[config.mk]
export PLATFORM = asap7
export DESIGN_NAME = hovalaag_io_port
export DESIGN_NICKNAME = d
export VERILOG_FILES = /design/src/rtl/hovalaag_io_pkg.sv /design/src/rtl/hovalaag_stream_fifo.sv /design/src/rtl/hovalaag_io_port.sv
export SDC_FILE = /design/constraint.sdc
export NUM_CORES = 1
export LEC_CHECK = 0
export CORE_MARGIN = 2
export CORE_UTILIZATION = 45
export CORNER = BC
export DETAILED_ROUTE_END_ITERATION = 10
export DONT_BUFFER_PORTS = 1
export PLACE_DENSITY = 0.66
export SYNTH_ARGS = -nofsm -noshare
export SYNTH_HDL_FRONTEND = slang
export SYNTH_SLANG_ARGS = --single-unit
[constraint.sdc]
# times in ps, capacitances in fF
create_clock -name clk -period 769 [get_ports clk]
set_input_delay 76.9 -clock clk [delete_from_list [all_inputs] [get_ports clk]]
set_output_delay 76.9 -clock clk [all_outputs]
set_load 5 [all_outputs]
[src/rtl/hovalaag_io_pkg.sv]
// rtl/hovalaag_io_pkg.sv - shared constants and helpers for the Hovalaag I/O port
// Holds the default data width and queue depth, the output-queue select codes,
// and the pointer-width helper used to size queue pointers and counts.
package hovalaag_io_pkg;

    localparam int W_DEFAULT     = 12;
    localparam int DEPTH_DEFAULT = 16;

    // OUT_select encoding
    localparam logic SEL_OUT1 = 1'b0;
    localparam logic SEL_OUT2 = 1'b1;

    // Ceiling log2, evaluated at elaboration to size pointers.
    function automatic int clog2(input int n);
        int r;
        r = 0;
        while ((1 << r) < n) begin
            r = r + 1;
        end
        return r;
    endfunction

endpackage

[src/rtl/hovalaag_stream_fifo.sv]
// rtl/hovalaag_stream_fifo.sv - single-clock circular queue used for every Hovalaag stream
// Ports:
//   clk, rst           clock, asynchronous active-high reset
//   push, push_data    write request and word
//   pop                remove the head (no-op when empty)
//   head               word at the read pointer, 0 when empty
//   empty, full        occupancy status
//   pop_err            high in any cycle where pop is requested on an empty queue
module hovalaag_stream_fifo
    import hovalaag_io_pkg::*;
#(
    parameter int W     = W_DEFAULT,
    parameter int DEPTH = DEPTH_DEFAULT
) (
    input  logic         clk,
    input  logic         rst,
    input  logic         push,
    input  logic [W-1:0] push_data,
    input  logic         pop,
    output logic [W-1:0] head,
    output logic         empty,
    output logic         full,
    output logic         pop_err
);

    localparam int PW = clog2(DEPTH);
    localparam logic [PW:0] FULL_COUNT = (PW+1)'(DEPTH);

    logic [W-1:0]  mem [DEPTH];
    logic [PW-1:0] rd_ptr;
    logic [PW-1:0] wr_ptr;
    logic [PW:0]   count;

    logic do_pop;
    logic do_push;

    assign empty   = (count == '0);
    assign full    = (count == FULL_COUNT);
    assign do_pop  = pop && !empty;
    // A pop in the same cycle frees a slot, so a push onto a full queue still lands.
    assign do_push = push && (!full || do_pop);
    assign pop_err = pop && empty;

    assign head = empty ? '0 : mem[rd_ptr];

    // Storage is deliberately not reset; every read is masked by empty.
    always_ff @(posedge clk) begin
        if (do_push) begin
            mem[wr_ptr] <= push_data;
        end
    end

    // Pointers wrap naturally at DEPTH because DEPTH is a power of two.
    always_ff @(posedge clk or posedge rst) begin
        if (rst) begin
            rd_ptr <= '0;
            wr_ptr <= '0;
            count  <= '0;
        end else begin
            if (do_pop) begin
                rd_ptr <= rd_ptr + 1'b1;
            end
            if (do_push) begin
                wr_ptr <= wr_ptr + 1'b1;
            end
            case ({do_push, do_pop})
                2'b10:   count <= count + 1'b1;
                2'b01:   count <= count - 1'b1;
                default: count <= count;
            endcase
        end
    end

endmodule

[src/rtl/hovalaag_io_port.sv]
// rtl/hovalaag_io_port.sv - host-side endpoint of the Hovalaag CPU stream interface
// Ports:
//   clk, rst                      clock, asynchronous active-high reset
//   in1_*/in2_*                   host push side of the two input queues
//   IN1/IN2, IN1_adv/IN2_adv      CPU view of the input heads and their pop strobes
//   OUT, OUT_valid, OUT_select    CPU output word capture and queue select
//   out1_*/out2_*                 host drain side of the two output queues
//   underflow, overflow           sticky error flags, bit 0 = queue 1, bit 1 = queue 2
//   clr_flags                     synchronous clear of both flag registers
module hovalaag_io_port
    import hovalaag_io_pkg::*;
#(
    parameter int DEPTH = DEPTH_DEFAULT,
    parameter int W     = W_DEFAULT
) (
    input  logic         clk,
    input  logic         rst,
    input  logic [W-1:0] in1_data,
    input  logic [W-1:0] in2_data,
    input  logic         in1_valid,
    input  logic         in2_valid,
    output logic         in1_ready,
    output logic         in2_ready,
    output logic [W-1:0] IN1,
    output logic [W-1:0] IN2,
    input  logic         IN1_adv,
    input  logic         IN2_adv,
    input  logic [W-1:0] OUT,
    input  logic         OUT_valid,
    input  logic         OUT_select,
    output logic [W-1:0] out1_data,
    output logic [W-1:0] out2_data,
    output logic         out1_valid,
    output logic         out2_valid,
    input  logic         out1_ready,
    input  logic         out2_ready,
    output logic [1:0]   underflow,
    output logic [1:0]   overflow,
    input  logic         clr_flags
);

    logic in1_full, in2_full;
    logic in1_empty, in2_empty;
    logic in1_pop_err, in2_pop_err;
    logic in1_push, in2_push;

    logic out1_full, out2_full;
    logic out1_empty, out2_empty;
    logic out1_pop, out2_pop;
    logic cap1, cap2;

    // Output pops are already gated by valid, so their pop_err can never fire.
    logic [1:0] unused_out_pop_err;
    logic unused_in_empty;

    logic [1:0] underflow_set;
    logic [1:0] overflow_set;

    // Input side: ready reflects only fullness, a same-cycle CPU pop is ignored.
    assign in1_ready = !in1_full;
    assign in2_ready = !in2_full;
    assign in1_push  = in1_valid && in1_ready;
    assign in2_push  = in2_valid && in2_ready;
    assign unused_in_empty = in1_empty ^ in2_empty;

    // Output side: OUT_select demux and host handshake.
    assign cap1       = OUT_valid && (OUT_select == SEL_OUT1);
    assign cap2       = OUT_valid && (OUT_select == SEL_OUT2);
    assign out1_valid = !out1_empty;
    assign out2_valid = !out2_empty;
    assign out1_pop   = out1_ready && out1_valid;
    assign out2_pop   = out2_ready && out2_valid;

    hovalaag_stream_fifo #(.W(W), .DEPTH(DEPTH)) u_in1 (
        .clk(clk), .rst(rst),
        .push(in1_push), .push_data(in1_data), .pop(IN1_adv),
        .head(IN1), .empty(in1_empty), .full(in1_full), .pop_err(in1_pop_err)
    );

    hovalaag_stream_fifo #(.W(W), .DEPTH(DEPTH)) u_in2 (
        .clk(clk), .rst(rst),
        .push(in2_push), .push_data(in2_data), .pop(IN2_adv),
        .head(IN2), .empty(in2_empty), .full(in2_full), .pop_err(in2_pop_err)
    );

    hovalaag_stream_fifo #(.W(W), .DEPTH(DEPTH)) u_out1 (
        .clk(clk), .rst(rst),
        .push(cap1), .push_data(OUT), .pop(out1_pop),
        .head(out1_data), .empty(out1_empty), .full(out1_full),
        .pop_err(unused_out_pop_err[0])
    );

    hovalaag_stream_fifo #(.W(W), .DEPTH(DEPTH)) u_out2 (
        .clk(clk), .rst(rst),
        .push(cap2), .push_data(OUT), .pop(out2_pop),
        .head(out2_data), .empty(out2_empty), .full(out2_full),
        .pop_err(unused_out_pop_err[1])
    );

    // A capture is dropped only when the queue is full and not draining this cycle.
    assign underflow_set = {in2_pop_err, in1_pop_err};
    assign overflow_set  = {cap2 && out2_full && !out2_pop,
                            cap1 && out1_full && !out1_pop};

    // Sticky flags; clear wins over a same-cycle set.
    always_ff @(posedge clk or posedge rst) begin
        if (rst) begin
            underflow <= '0;
            overflow  <= '0;
        end else if (clr_flags) begin
            underflow <= '0;
            overflow  <= '0;
        end else begin
            underflow <= underflow | underflow_set;
            overflow  <= overflow | overflow_set;
        end
    end

endmodule

Word level (Yosys, flattened, before mapping):

Memories as Yosys holds them, arrays and structs flattened.
Cells that the tools add are included.

* flip-flop bits (word level): 56
* memory bits (writable): 768
* bits of input ports: 47
* output and inout port bits: 56
* word-level logic and storage cells: 109
* memories kept: 4

* add/sub/neg operators: 16
* equal/unequal tests: 12
* mux-type cells: 18
* bitwise gates (word level): 3
* reductions and logical operators: 42

Memory list
* u_in1.mem: depth 16, width 12, rd ports 1, clocked after Yosys merged registers in 0, wr ports 1, line hovalaag_stream_fifo.sv:29 `logic [W-1:0] mem [DEPTH];`
* u_in2.mem: depth 16, width 12, rd ports 1, clocked after Yosys merged registers in 0, wr ports 1, line hovalaag_stream_fifo.sv:29
* u_out1.mem: depth 16, width 12, rd ports 1, clocked after Yosys merged registers in 0, wr ports 1, line hovalaag_stream_fifo.sv:29
* u_out2.mem: depth 16, width 12, rd ports 1, clocked after Yosys merged registers in 0, wr ports 1, line hovalaag_stream_fifo.sv:29

Operators with widths (number)
* $mux W12: 4
* $pmux W5 S2: 4
* $add A4 B1 Y4 const B: 8
* $add A5 B1 Y5 const B: 4
* $eq A5 B5 Y1 const B: 4
* $logic_and A1 B1 Y1: 20
* $logic_not A5 Y1: 4
* $sub A5 B1 Y5 const B: 4
* $logic_not A1 Y1: 10
* $eq A2 B1 Y1 const B: 4
* $eq A2 B2 Y1 const B: 4
* $mux W1: 8
* $reduce_bool A2 Y1: 4
* $logic_or A1 B1 Y1: 4
* $mux W2: 2
* $or A2 B2 Y2: 2
* $not A1 Y1: 1

Depth between registers and ports, before layout:

Gate-level depths: netlist of the first run.

* depth in word-level cells: 8
* gate-level depth with buffers: 11
* depth with buffers taken out: 10

Hierarchy:

From an unflattened synthesis of the first run, not the netlist that was laid out.

* cell total of the unflattened synthesis: 4775
* area, all modules: 582.267 um2

Modules (own cells, without submodules)
* hovalaag_stream_fifo (u_in1 ...): instances 3, cells each 1185, area an instance 144.692 um2, seq. area each 60.915 um2
* hovalaag_stream_fifo (u_out2): instances 1, cells each 1190, area an instance 144.750 um2, seq. area each 60.915 um2
* hovalaag_io_port: instances 1, cells each 30, area an instance 3.441 um2, seq. area each 1.516 um2

Worst setup path after synthesis of the first run:

Ideal clock, no wire load.

* path type: register to register
* start: reg u_in2.count[2]
* end: reg u_in2.count[3]
* library setup time: 14.7 ps
* data arrival time: 295.2 ps
* required time: 754.3 ps
* path slack: 459.1 ps
* stages on the path, launching flop included: 12
* path buffers: 1
* period minus slack after synthesis: 309.9 ps
* cell sequence: DFFASRHQNx1 > AND5x1 > OR2x2 > AO21x1 > BUFx2 > INVx1 > FAx1 > FAx1 > OR4x1 > INVx1 > OR4x1 > XNOR2x2

* word-level cells in the longest chain between the ends: 7
* elaborated cells on any way between the ends: 14
* classes of those cells: add/sub (2); eq/ne (3); mux (1); reduce/logical (8)

RTL lines
* from (decl): line hovalaag_stream_fifo.sv:32 `logic [PW:0] count;`
* from (signal assigned): line hovalaag_stream_fifo.sv:67 `2'b10: count <= count + 1'b1;`
* from (signal assigned): line hovalaag_stream_fifo.sv:68 `2'b01: count <= count - 1'b1;`
* from (signal assigned): line hovalaag_stream_fifo.sv:69 `default: count <= count;`
* $logic_not A5 Y1: line hovalaag_stream_fifo.sv:37 `assign empty = (count == '0);`
* $logic_not A1 Y1: line hovalaag_stream_fifo.sv:39 `assign do_pop = pop && !empty;`
* $logic_and A1 B1 Y1: line hovalaag_stream_fifo.sv:39
* $logic_or A1 B1 Y1: line hovalaag_stream_fifo.sv:41 `assign do_push = push && (!full || do_pop);`
* $logic_and A1 B1 Y1: line hovalaag_stream_fifo.sv:41
* $eq A2 B1 Y1 / $eq A2 B2 Y1 (equally long branches): line hovalaag_stream_fifo.sv:66 `case ({do_push, do_pop})`
* $pmux W5 S2 / $reduce_bool A2 Y1 (equally long branches)

Several ways; a longest one is shown, not always the timed one.
A chain may end at the register's enable or synchronous reset.

Worst setup path after layout of the first run:

* start: reg u_in1.rd_ptr[1]
* end: out IN1[10]

* word-level cells in the longest chain between the ends: 2

RTL lines
* from (decl): line hovalaag_stream_fifo.sv:30 `logic [PW-1:0] rd_ptr;`
* from (signal assigned): line hovalaag_stream_fifo.sv:61 `rd_ptr <= rd_ptr + 1'b1;`
* $mem_v2 Z16 W12
* $mux W12: line hovalaag_stream_fifo.sv:44 `assign head = empty ? '0 : mem[rd_ptr];`
* to (decl): line hovalaag_io_port.sv:24 `output logic [W-1:0] IN1,`

Every way passes these cells.

==> metrics.cfg, run 1 <==
[outcome]
status=finished, final reports clean

[sta]
fin_crit_sh_pct=62.4
tightestPinTransition_ps=254
layout_min_cycle_time_ps=479
setup_violations=0
hold_viol=0
finalClockSkew_ps=9.24
max_freq_mhz=2090
rsz0062_at_grt=false
relSlewSlack_pct=20.6
fin_hold_ws_ps=7.72
tns_ps=0
drv_slew=0

[synth]
yosysSeqAreaShare_pct=43.8
ys_warn_count=1
synthXorXnorAreaFrac_pct=0.945
synthAdderAreaFrac_pct=0.292
synth_compound_area_share_pct=22.7
yosys.area_share.simple_pct=23.2
synth.avg_cell_area_sq_um=0.127
synth_cell_types=34
syn_area_sq_um=560
synth_comb_area_leader=simple AND/OR/NAND/NOR gates
synth-seq-cells=824
synthArstFlopShare_pct=6.80
synth-main-ff-cell=DFFHQNx1
synthCells=4402

[route]
drc=0
vias_per_cell=7.76
dr_wl_m3_um=5120
final_antenna_net_count=0
first_pass_iters=4
vias=35100
first_iter_violations=837
wl_m2_um=4840
routed_wl_um=11100
avgRoutedWirePerCell_um=2.45
wl_m4_um=901

[clock_tree]
path_clk_slew_ps=15
postCtsSetupRepairBufs=0
cts_tree=built
cts.sinks=824
clk-insertion-delay-late_ps=79
cts_buffers=45
root_buffer=BUFx8
clock_path_buffers=3
cts_resized=0
htreeDepth=2

[floorplanning]
ios=103
rows=130
dieArea_sq_um=1540
dieWidth_um=39.3
coreArea_sq_um=1240
die_h_um=39.3
start_util_pct=45.3

[global_route]
grt_use_total_pct=8.36
grt_pass1_wl_um=16600
grt_pass1_vias=30200
overflow=0
grt_start_max_net_pins=129

[power_and_ir_drop]
p_leak_nw=340
ir_drop_mv=4.25
p_per_area_nw_per_um2=15700

[placed_design]
io_buffers=0
dpl_cell_area_sq_um=542
dp.final_hpwl_um=6420
finalWeightedCongestion=0.543

[final_layout]
area_growth_pct=1.19
diodes=0
fin_area_sq_um=567
post_route_cells_drive_above_1_share_pct=18.3
fin_util_pct=45.8
fin_nets=4220

[setup_path]
r2r_cells=9
worstSetupPathType=reg -> out
startpoint_type=flop
cp_cell_sequence=BUFx3, OA211x2, OR4x1, AO22x1
cp_max_fo=64
crit_start=u_in1.rd_ptr[1]
r2r_slack_ps=428
r2r-start=u_in1.count[2]
max_stage_delay_ps=107
slowest_stage=DFFASRHQNx1
cp-end-kind=output pin
timing.rr.end=u_in1.count[3]
crit_path_end=IN1[10]
worstPathRequired_ps=692
arrival_ps=403

[worst_hold_path]
hold_path_class=in -> reg

[run]
maxCapViolCount=0

logic make-up (layout without fill, tap and decap cells):
group,after synthesis,after routing
xor+xnor,33,33
simple gates,1432,1432
flops,824,824
other cells,1,56
buf+inv,851,595
fa+ha+maj,8,8
compound gates,1253,1253
cells in the final DEF, fill, tap and decap left out, types with 3 or more instances in the layout:
| cell type | instances |
|---|---|
| AND2x2 | 32 |
| AND3x1 | 28 |
| AND4x1 | 43 |
| AND5x1 | 3 |
| AND5x2 | 10 |
| AO21x1 | 613 |
| AO21x2 | 16 |
| AO22x1 | 48 |
| AOI211x1 | 6 |
| AOI21x1 | 11 |
| BUFx12 | 7 |
| BUFx16f | 42 |
| BUFx2 | 55 |
| BUFx24 | 3 |
| BUFx3 | 6 |
| BUFx4f | 6 |
| BUFx6f | 5 |
| BUFx8 | 10 |
| DFFASRHQNx1 | 56 |
| DFFHQNx1 | 768 |
| FAx1 | 8 |
| INVx1 | 446 |
| INVx2 | 3 |
| INVx3 | 7 |
| NAND2x1 | 552 |
| NOR2x1 | 627 |
| OA211x2 | 384 |
| OA21x2 | 132 |
| OAI21x1 | 42 |
| OR2x2 | 9 |
| OR3x1 | 11 |
| OR4x1 | 107 |
| OR5x1 | 7 |
| TIEHIx1 | 56 |
| XNOR2x2 | 24 |
| XOR2x2 | 9 |
layer usage:
layer,part of all wire (%),GRT usage (%),vias up
M5,2.0,1.29,0
M2,44,21.4,19600
M4,8.1,1.69,144
M3,46,16.3,1451
M1,-,-,13900
M6,0,0,0
M7,0,0,-
worst max-delay path: cells and delay by family (launching register included):
kind	cells	cell delay [ps]
flip-flops	1	107
AO/OA/AOI/OAI	2	82
buffers and inverters	1	65
AND/OR/NAND/NOR	1	26
registers in the layout, summed over array words and instances, names as in the netlist:
register and cells:
underflow 2, u_out1.wr_ptr 4, u_out2.wr_ptr 4, u_out1.rd_ptr 4, u_in1.mem 192, u_in2.wr_ptr 4
overflow 2, u_out1.count 5, u_out2.mem 192, u_in1.wr_ptr 4, u_out2.rd_ptr 4, u_out1.mem 192
u_in1.count 5, u_in2.count 5, u_in1.rd_ptr 4, u_in2.rd_ptr 4, u_in2.mem 192, u_out2.count 5
synthesized netlist by cell type, types with 3 or more instances:
library cell | number | area, sq um
FAx1 | 8 | 1.63
OR3x1 | 11 | 0.962
BUFx2 | 341 | 24.9
NOR2x1 | 627 | 54.8
AO21x1 | 613 | 53.6
AOI211x1 | 6 | 1.05
AND3x1 | 28 | 2.45
AND5x1 | 3 | 0.350
OA21x2 | 132 | 13.5
OR4x1 | 107 | 10.9
AOI21x1 | 11 | 1.28
DFFASRHQNx1 | 56 | 21.2
AO21x2 | 16 | 1.63
AND4x1 | 43 | 4.39
AO22x1 | 48 | 6.30
AND2x2 | 32 | 2.80
OR2x2 | 9 | 0.787
AND5x2 | 10 | 2.92
DFFHQNx1 | 768 | 224
OA211x2 | 384 | 44.8
BUFx6f | 11 | 1.60
XOR2x2 | 9 | 1.44
XNOR2x2 | 24 | 3.85
BUFx3 | 51 | 4.46
OR5x1 | 7 | 0.816
OAI21x1 | 42 | 4.90
NAND2x1 | 552 | 48.3
INVx1 | 447 | 19.6
what timing repair did:
action	in CTS	in global routing
hold buffers	50	3
setup endpoints to repair	0	0
hold endpoints to repair	524	9
area by class of cell:
cell class,count,area [sq um]
inverters,447,19.6
fillers,6053,669
clock buffers,69,18.8
flip-flops and latches,824,245
multi-input cells,2726,264
repair buffers,65,5.35
well taps,326,9.51
tie cells,56,2.45
clock inverters,14,1.63
how the worst min path moves through the flow:
stage,endpoint,start,slack [ps],cells past startpoint
finish,u_out1.mem[7][5],OUT[5],8,1
global route,u_in2.mem[2][8],in2_data[8],0.4,2
CTS,u_out2.mem[3][11],OUT[11],0.2,2
detailed placement,u_out2.mem[3][8],u_out2.mem[3][8],35,1
global placement,u_out2.mem[3][8],u_out2.mem[3][8],35,1
floorplan,u_out2.mem[3][0],u_out2.mem[3][0],34,1
metrics by stage:
stage / setup WS [ps] / total power, mW / std cells
after floorplan: 459 / 7.35 / 4457
after global routing: 284 / 9.20 / 4527
after CTS: 302 / 8.92 / 4524
after detailed placement: 392 / 7.63 / 4391
after global placement: 392 / 7.61 / 4390
final: 290 / 8.91 / 4527
power breakdown:
group,total [mW],internal [mW],switching (mW)
logic,3.75,1.95,1.80
registers,3.88,3.15,0.723
clock network,1.29,0.697,0.594
(Power assumes the default switching activity.)
==> inputs of run 2 (changes only) <==
- ABC_AREA: default -> 1
- clock period: 769 -> 495 ps (I/O delays scaled with it)
==> run 2 against run 1 <==
Clock skew is 0.35 ps higher; worst setup slack worse by 190 ps; total power is 56% higher; die area is 2.1% higher; routed wire length is 7.2% higher; highest routed layer unchanged.
==> metrics.cfg, run 2 <==
[floorplanning]
ios=103  ; unchanged
coreArea_sq_um=1260  ; +1.9%
start_util_pct=45.5  ; +0.22 points
die_h_um=39.7  ; +1.0%
dieArea_sq_um=1570  ; +2.1%
dieWidth_um=39.7  ; +1.0%
rows=131  ; +0.77%

[final_layout]
fin_area_sq_um=583  ; +2.9%
area_growth_pct=1.72
post_route_cells_drive_above_1_share_pct=14.7  ; -3.5 points
final_cell_mix=AO21x1 (863), DFFHQNx1 (768), AOI21x1 (643)
diodes=0  ; unchanged
final_common_cell=AO21x1
multi_input_area_sq_um=293  ; +11%
fin_nets=4114  ; -2.5%
seq_area_sq_um=245  ; unchanged
num-fill-cells=6270  ; +3.6%
fin_util_pct=46.3  ; +0.46 points

[route]
wl_m4_um=1080  ; +20%
first_pass_iters=5  ; +1
vias=36400  ; +3.7%
drc=0  ; unchanged
final_antenna_net_count=0  ; unchanged
dr_wl_m3_um=5560  ; +8.5%
wl_m2_um=5040  ; +4.1%
first_iter_violations=666  ; -20%
avgRoutedWirePerCell_um=2.69  ; +9.9%
routed_wl_um=11900  ; +7.2%
vias_per_cell=8.24  ; +6.2%

[synth]
synthCells=4230  ; -3.9%
synth_cell_types=28  ; -18%
ys_warn_count=1  ; unchanged
synth_comb_area_leader=compound AO/OA/AOI/OAI gates
synthArstFlopShare_pct=6.80  ; unchanged
synth-main-ff-cell=DFFHQNx1
yosys.area_share.simple_pct=14.0  ; -9.2 points
synth_area_leaders=DFFHQNx1 (39%), AO21x1 (13%), AOI21x1 (13%)
synthAdderAreaFrac_pct=0.285  ; -0.0067 points
synth.largest_area_cell=DFFHQNx1
yosys-top-cells-count=AO21x1 (863), DFFHQNx1 (768), AOI21x1 (643)
yosysSeqAreaShare_pct=42.8  ; -1.0 points
synth.top_cell.area_share_pct=39.1  ; -0.92 points
yosysMostFrequentCell=AO21x1
synthXorXnorAreaFrac_pct=1.09  ; +0.15 points
synth_compound_area_share_pct=35.8  ; +13 points
synth.avg_cell_area_sq_um=0.135  ; +6.5%
syn_area_sq_um=573  ; +2.3%
synth-seq-cells=824  ; unchanged

[setup_path]
cp-end-kind=output pin
worstSetupPathType=reg -> out
cp_cell_sequence=BUFx3, INVx1, BUFx3, AOI21x1, OAI21x1, AOI21x1
worstPathRequired_ps=446  ; -247 ps
startpoint_type=flop
arrival_ps=347  ; -56 ps
cpLargestDelayFamily=buffers and inverters
cp_max_fo=25  ; -61%
max_stage_delay_ps=57  ; -50 ps
worst-path-buf-inv=3  ; +2
slowest_stage=INVx1

[global_route]
grt_pass1_vias=31700  ; +5.1%
overflow=0  ; unchanged
grt_start_max_net_pins=97  ; -25%
grt_use_total_pct=8.88  ; +0.52 points
grt_pass1_wl_um=18100  ; +8.8%

[outcome]
status=finished, final reports clean

[sta]
tightestPinTransition_ps=248  ; -5.79 ps
rsz0062_at_grt=false
max_freq_mhz=2520
finalClockSkew_ps=9.59  ; +0.350 ps
hold_viol=0  ; unchanged
tns_ps=0  ; unchanged
setup_violations=0  ; unchanged
relSlewSlack_pct=22.4  ; +1.8 points
fin_crit_sh_pct=80.0
drv_slew=0  ; unchanged
layout_min_cycle_time_ps=396

[run]
maxCapViolCount=0  ; unchanged

[clock_tree]
clock_path_buffers=3  ; unchanged
cts_tree=built
clk-insertion-delay-late_ps=79  ; about the same
htreeDepth=2  ; unchanged
cts_buffers=45  ; unchanged
postCtsSetupRepairBufs=0  ; unchanged
holdBufCountCts=87  ; +74%
root_buffer=BUFx8
cts.sinks=824  ; unchanged
cts_resized=0  ; unchanged
path_clk_slew_ps=15  ; about the same

[power_and_ir_drop]
totalPowerFinal_mw=13.9  ; +56%
p_per_area_nw_per_um2=23900  ; +52%
p_leak_nw=312  ; -8.3%
ir_drop_mv=6.83  ; +61%

[placed_design]
dp.final_hpwl_um=7220  ; +13%
dpl_cell_area_sq_um=558  ; +2.9%
finalWeightedCongestion=0.545  ; +0.44%
io_buffers=0  ; unchanged

[worst_hold_path]
hold_path_class=in -> reg

==> run 2: logic make-up (layout without fill, tap and decap cells) <==
kind of cell             count (synthesis)  after routing
XOR/XNOR                                39             39
AND/OR/NAND/NOR                        864            864
flip-flops                             824            824
AO/OA/AOI/OAI                         2011           2011
buffers and inverters                  483            288
other                                    1             56
adder cells (fa/ha/maj)                  8              8
==> run 2: path summary, 6_finish.rpt <==
path	cells after the start	from	slack, ps	to
worst max-delay path	6	u_out1.rd_ptr[2]	99	out1_data[6]
worst min-delay path	3	clr_flags	4	overflow[0]
worst max register to register	6	u_out1.count[3]	143	u_out1.mem[15][6]
worst min register to register	1	u_out2.mem[15][11]	34	u_out2.mem[15][11]
max in group asynchronous	4	rst	439	u_out2.count[4]
min in group asynchronous	4	rst	16	u_in2.rd_ptr[3]
==> run 2: layer usage <==
layer  vias to the layer above  part of all wire [%]  global-route usage [%]
M2                       20800                    42                    22.5
M4                         153                   9.1                    2.16
M7                           -                     0                       0
M3                        1573                    47                    17.3
M6                           0                     0                       0
M1                       13900                     -                       -
M5                           0                   1.7                    1.31
==> run 2: area by class of cell <==
class	instances	area share (%)
flip-flops and latches	824	42.1
multi-input cells	2922	50.3
tie cells	56	0.420
inverters	89	0.680
well taps	328	1.64
clock buffers	67	2.94
clock inverters	11	0.240
repair buffers	121	1.70
==> run 2: report_power, final <==
group	leakage, nW	internal (mW)	total, mW	switching (mW)
registers	114	4.71	5.64	0.928
clock network	17.6	0.979	1.89	0.912
logic	180	2.92	6.42	3.49
==> run 2: per-stage QoR <==
step / instances / hold WS [ps] / setup WS (ps)
6_report: 4418 / 3.66 / 98.9
5_1_grt: 4418 / 0.569 / 84.8
4_1_cts: 4417 / 0.0629 / 99.2
3_5_place_dp: 4252 / 34.5 / 146
3_3_place_gp: 4252 / 34.1 / 144
2_1_floorplan: 4285 / 33.4 / 196
==> run 2: worst reg2reg max path, stage by stage, from the launching register on <==
cell	delay [ps]
DFFASRHQNx1	52
AND4x1	39
AOI21x1	20
BUFx3	29
AND2x2	82
NAND2x1	107
OAI21x1	16
==> inputs of run 3 (changes only) <==
- clock period: 495 -> 390 ps (I/O delays scaled with it)
==> run 3 against run 2 <==
Count of clock-buffer cells in the layout rose by 4; critical path depth did not move; non-clock buffer count rose by 109; global-route usage fell by 0.23 points; sequential power rose by 26%; clock power rose by 35%; final cell count rose by 2.6%; utilization rose by 0.81 points; first-iteration DRC count fell by 11%; worst hold slack got worse by 0.67 ps; sequential share of layout area fell by 0.72 points; clock skew fell by 0.94 ps; largest cell class unchanged; highest routed layer unchanged.
==> metrics.cfg, run 3 (same netlist as run 2, synthesis figures left out) <==
[placed_design]
dpl_cell_area_sq_um=561  ; +0.54%
finalWeightedCongestion=0.543  ; -0.46%
io_buffers=0  ; unchanged
dp.cells=4284  ; +0.75%
dp.final_hpwl_um=7100  ; -1.6%

[floorplanning]
dieArea_sq_um=1570  ; unchanged
coreArea_sq_um=1260  ; unchanged
rows=131  ; unchanged
die_h_um=39.7  ; unchanged
ios=103  ; unchanged
start_util_pct=45.5  ; unchanged
dieWidth_um=39.7  ; unchanged

[worst_hold_path]
hp-start=clr_flags
hold_depth=4  ; +1
hold_path_class=in -> reg
holdPathEnd=overflow[0]

[route]
final_antenna_net_count=0  ; unchanged
drc=0  ; unchanged
avgRoutedWirePerCell_um=2.56  ; -5.0%
first_iter_violations=591  ; -11%
vias=36400  ; -0.019%
vias_per_cell=8.03  ; -2.6%
first_pass_iters=4  ; -1
routed_wl_um=11600  ; -2.5%

[clock_tree]
cts.sinks=824  ; unchanged
clk-insertion-delay-late_ps=79  ; about the same
clock_path_buffers=3  ; unchanged
cts_buffers=45  ; unchanged
cts_tree=built
root_buffer=BUFx8
path_clk_slew_ps=17  ; +2 ps
htreeDepth=2  ; unchanged

[setup_path]
startpoint_type=flop
worstSetupPathType=reg -> out
max_stage_delay_ps=50  ; -7 ps
arrival_ps=337  ; -9 ps
cp-end-kind=output pin
r2r-start=u_out1.count[2]
worst-path-buf-inv=1  ; -2
r2r_cells=11  ; +5
timing.rr.end=u_out1.count[3]
cp_cell_sequence=BUFx6f, AO21x1, AO21x1, AOI21x1, OAI21x1, AOI21x1
cp_max_fo=96  ; +280%
r2r_slack_ps=67  ; -76 ps
slowest_stage=DFFASRHQNx1
cpLargestDelayFamily=compound AO/OA/AOI/OAI gates
worstPathRequired_ps=351  ; -95 ps

[global_route]
grt_start_max_net_pins=97  ; unchanged
grt_pass1_vias=32700  ; +3.2%
grt_use_total_pct=8.65  ; -0.23 points
grt_pass1_wl_um=17900  ; -1.1%
overflow=0  ; unchanged

[power_and_ir_drop]
ir_drop_mv=11.6  ; +70%
p_per_area_nw_per_um2=30300  ; +26%
p_leak_nw=322  ; +3.3%

[final_layout]
diodes=0  ; unchanged
fin_area_sq_um=593  ; +1.8%
num-fill-cells=6224  ; -0.73%
final_common_cell=AO21x1
final_cell_mix=AO21x1 (863), DFFHQNx1 (768), AOI21x1 (643)
final_cells=4533  ; +2.6%
fin_nets=4223  ; +2.6%
post_route_cells_drive_above_1_share_pct=17.1  ; +2.3 points
area_growth_pct=3.50

[sta]
fin_hold_ws_ps=2.99  ; -0.673 ps
rsz0062_at_grt=false
layout_min_cycle_time_ps=376
fin_crit_sh_pct=96.5
tightestPinTransition_ps=232  ; -16.0 ps
max_freq_mhz=2660
hold_viol=0  ; unchanged
drv_slew=0  ; unchanged
relSlewSlack_pct=27.4  ; +5.0 points
setup_violations=0  ; unchanged
finalClockSkew_ps=8.65  ; -0.938 ps
tns_ps=0  ; unchanged

[run]
maxCapViolCount=0  ; unchanged

[outcome]
status=finished, final reports clean

-- run 3: where the power goes --
part	leakage (nW)	internal, mW	switching (mW)
logic	188	3.78	4.53
clock network	19.6	1.38	1.17
registers	114	5.98	1.11
-- run 3: final cells by class --
type                            instances  area (sq um)  share of cell area [%]
Clock buffer                           71          18.9                    3.19
Clock inverter                         13          1.20                   0.202
Inverter                               89          3.97                   0.669
Multi-Input combinational cell       2922           293                    49.4
Sequential cell                       824           245                    41.3
Tap cell                              328          9.56                    1.61
Tie cell                               56          2.45                   0.413
Timing Repair Buffer                  230          18.5                    3.12
-- run 3: metal layers --
layer  vias to the layer above  GRT usage, %  wire (um)
M3                        1352          17.5       5580
M2                       20800          21.4       4900
M6                           0             0          0
M7                           -             0          0
M4                         137          1.87        892
M1                       14100             -          -
M5                           0          1.23        212
-- run 3: metrics by stage --
stage                     worst slack [ps]  power, mW  util (%)
final                                 13.6       17.9      47.1
after global routing                  16.6       18.5      47.1
after CTS                             26.4       18.0      47.1
after detailed placement              73.7       15.4      44.6
after global placement                77.2       15.3      44.6
after floorplan                       90.6       14.6         -
-- run 3: timing repair --
action                                 CTS  global route
setup buffers                            0             0
endpoints found under the hold margin  829             0
resized for setup                        0             0
hold buffers                           165             0
-- run 3: how the worst max path moves through the flow --
stage / end / start / cells after the start / slack [ps]
2_1_floorplan: u_out1.count[3] / u_out1.count[3] / 13 / 91
3_3_place_gp: u_out1.count[3] / u_out1.count[3] / 11 / 77
3_5_place_dp: u_out1.count[3] / u_out1.count[2] / 11 / 74
4_1_cts: IN2[3] / u_in2.rd_ptr[0] / 7 / 26
5_1_grt: IN2[3] / u_in2.rd_ptr[0] / 7 / 17
6_report: out1_data[1] / u_out1.rd_ptr[0] / 6 / 14
-- run 3: worst register-to-register path: stages, from the launching register on --
cell and delay, ps:
DFFASRHQNx1 51, AND4x1 39, AOI21x1 32, NAND2x1 30
INVx1 19, FAx1 25, INVx1 18, FAx1 36
INVx1 20, AOI21x1 14, OAI21x1 9, NAND2x1 11
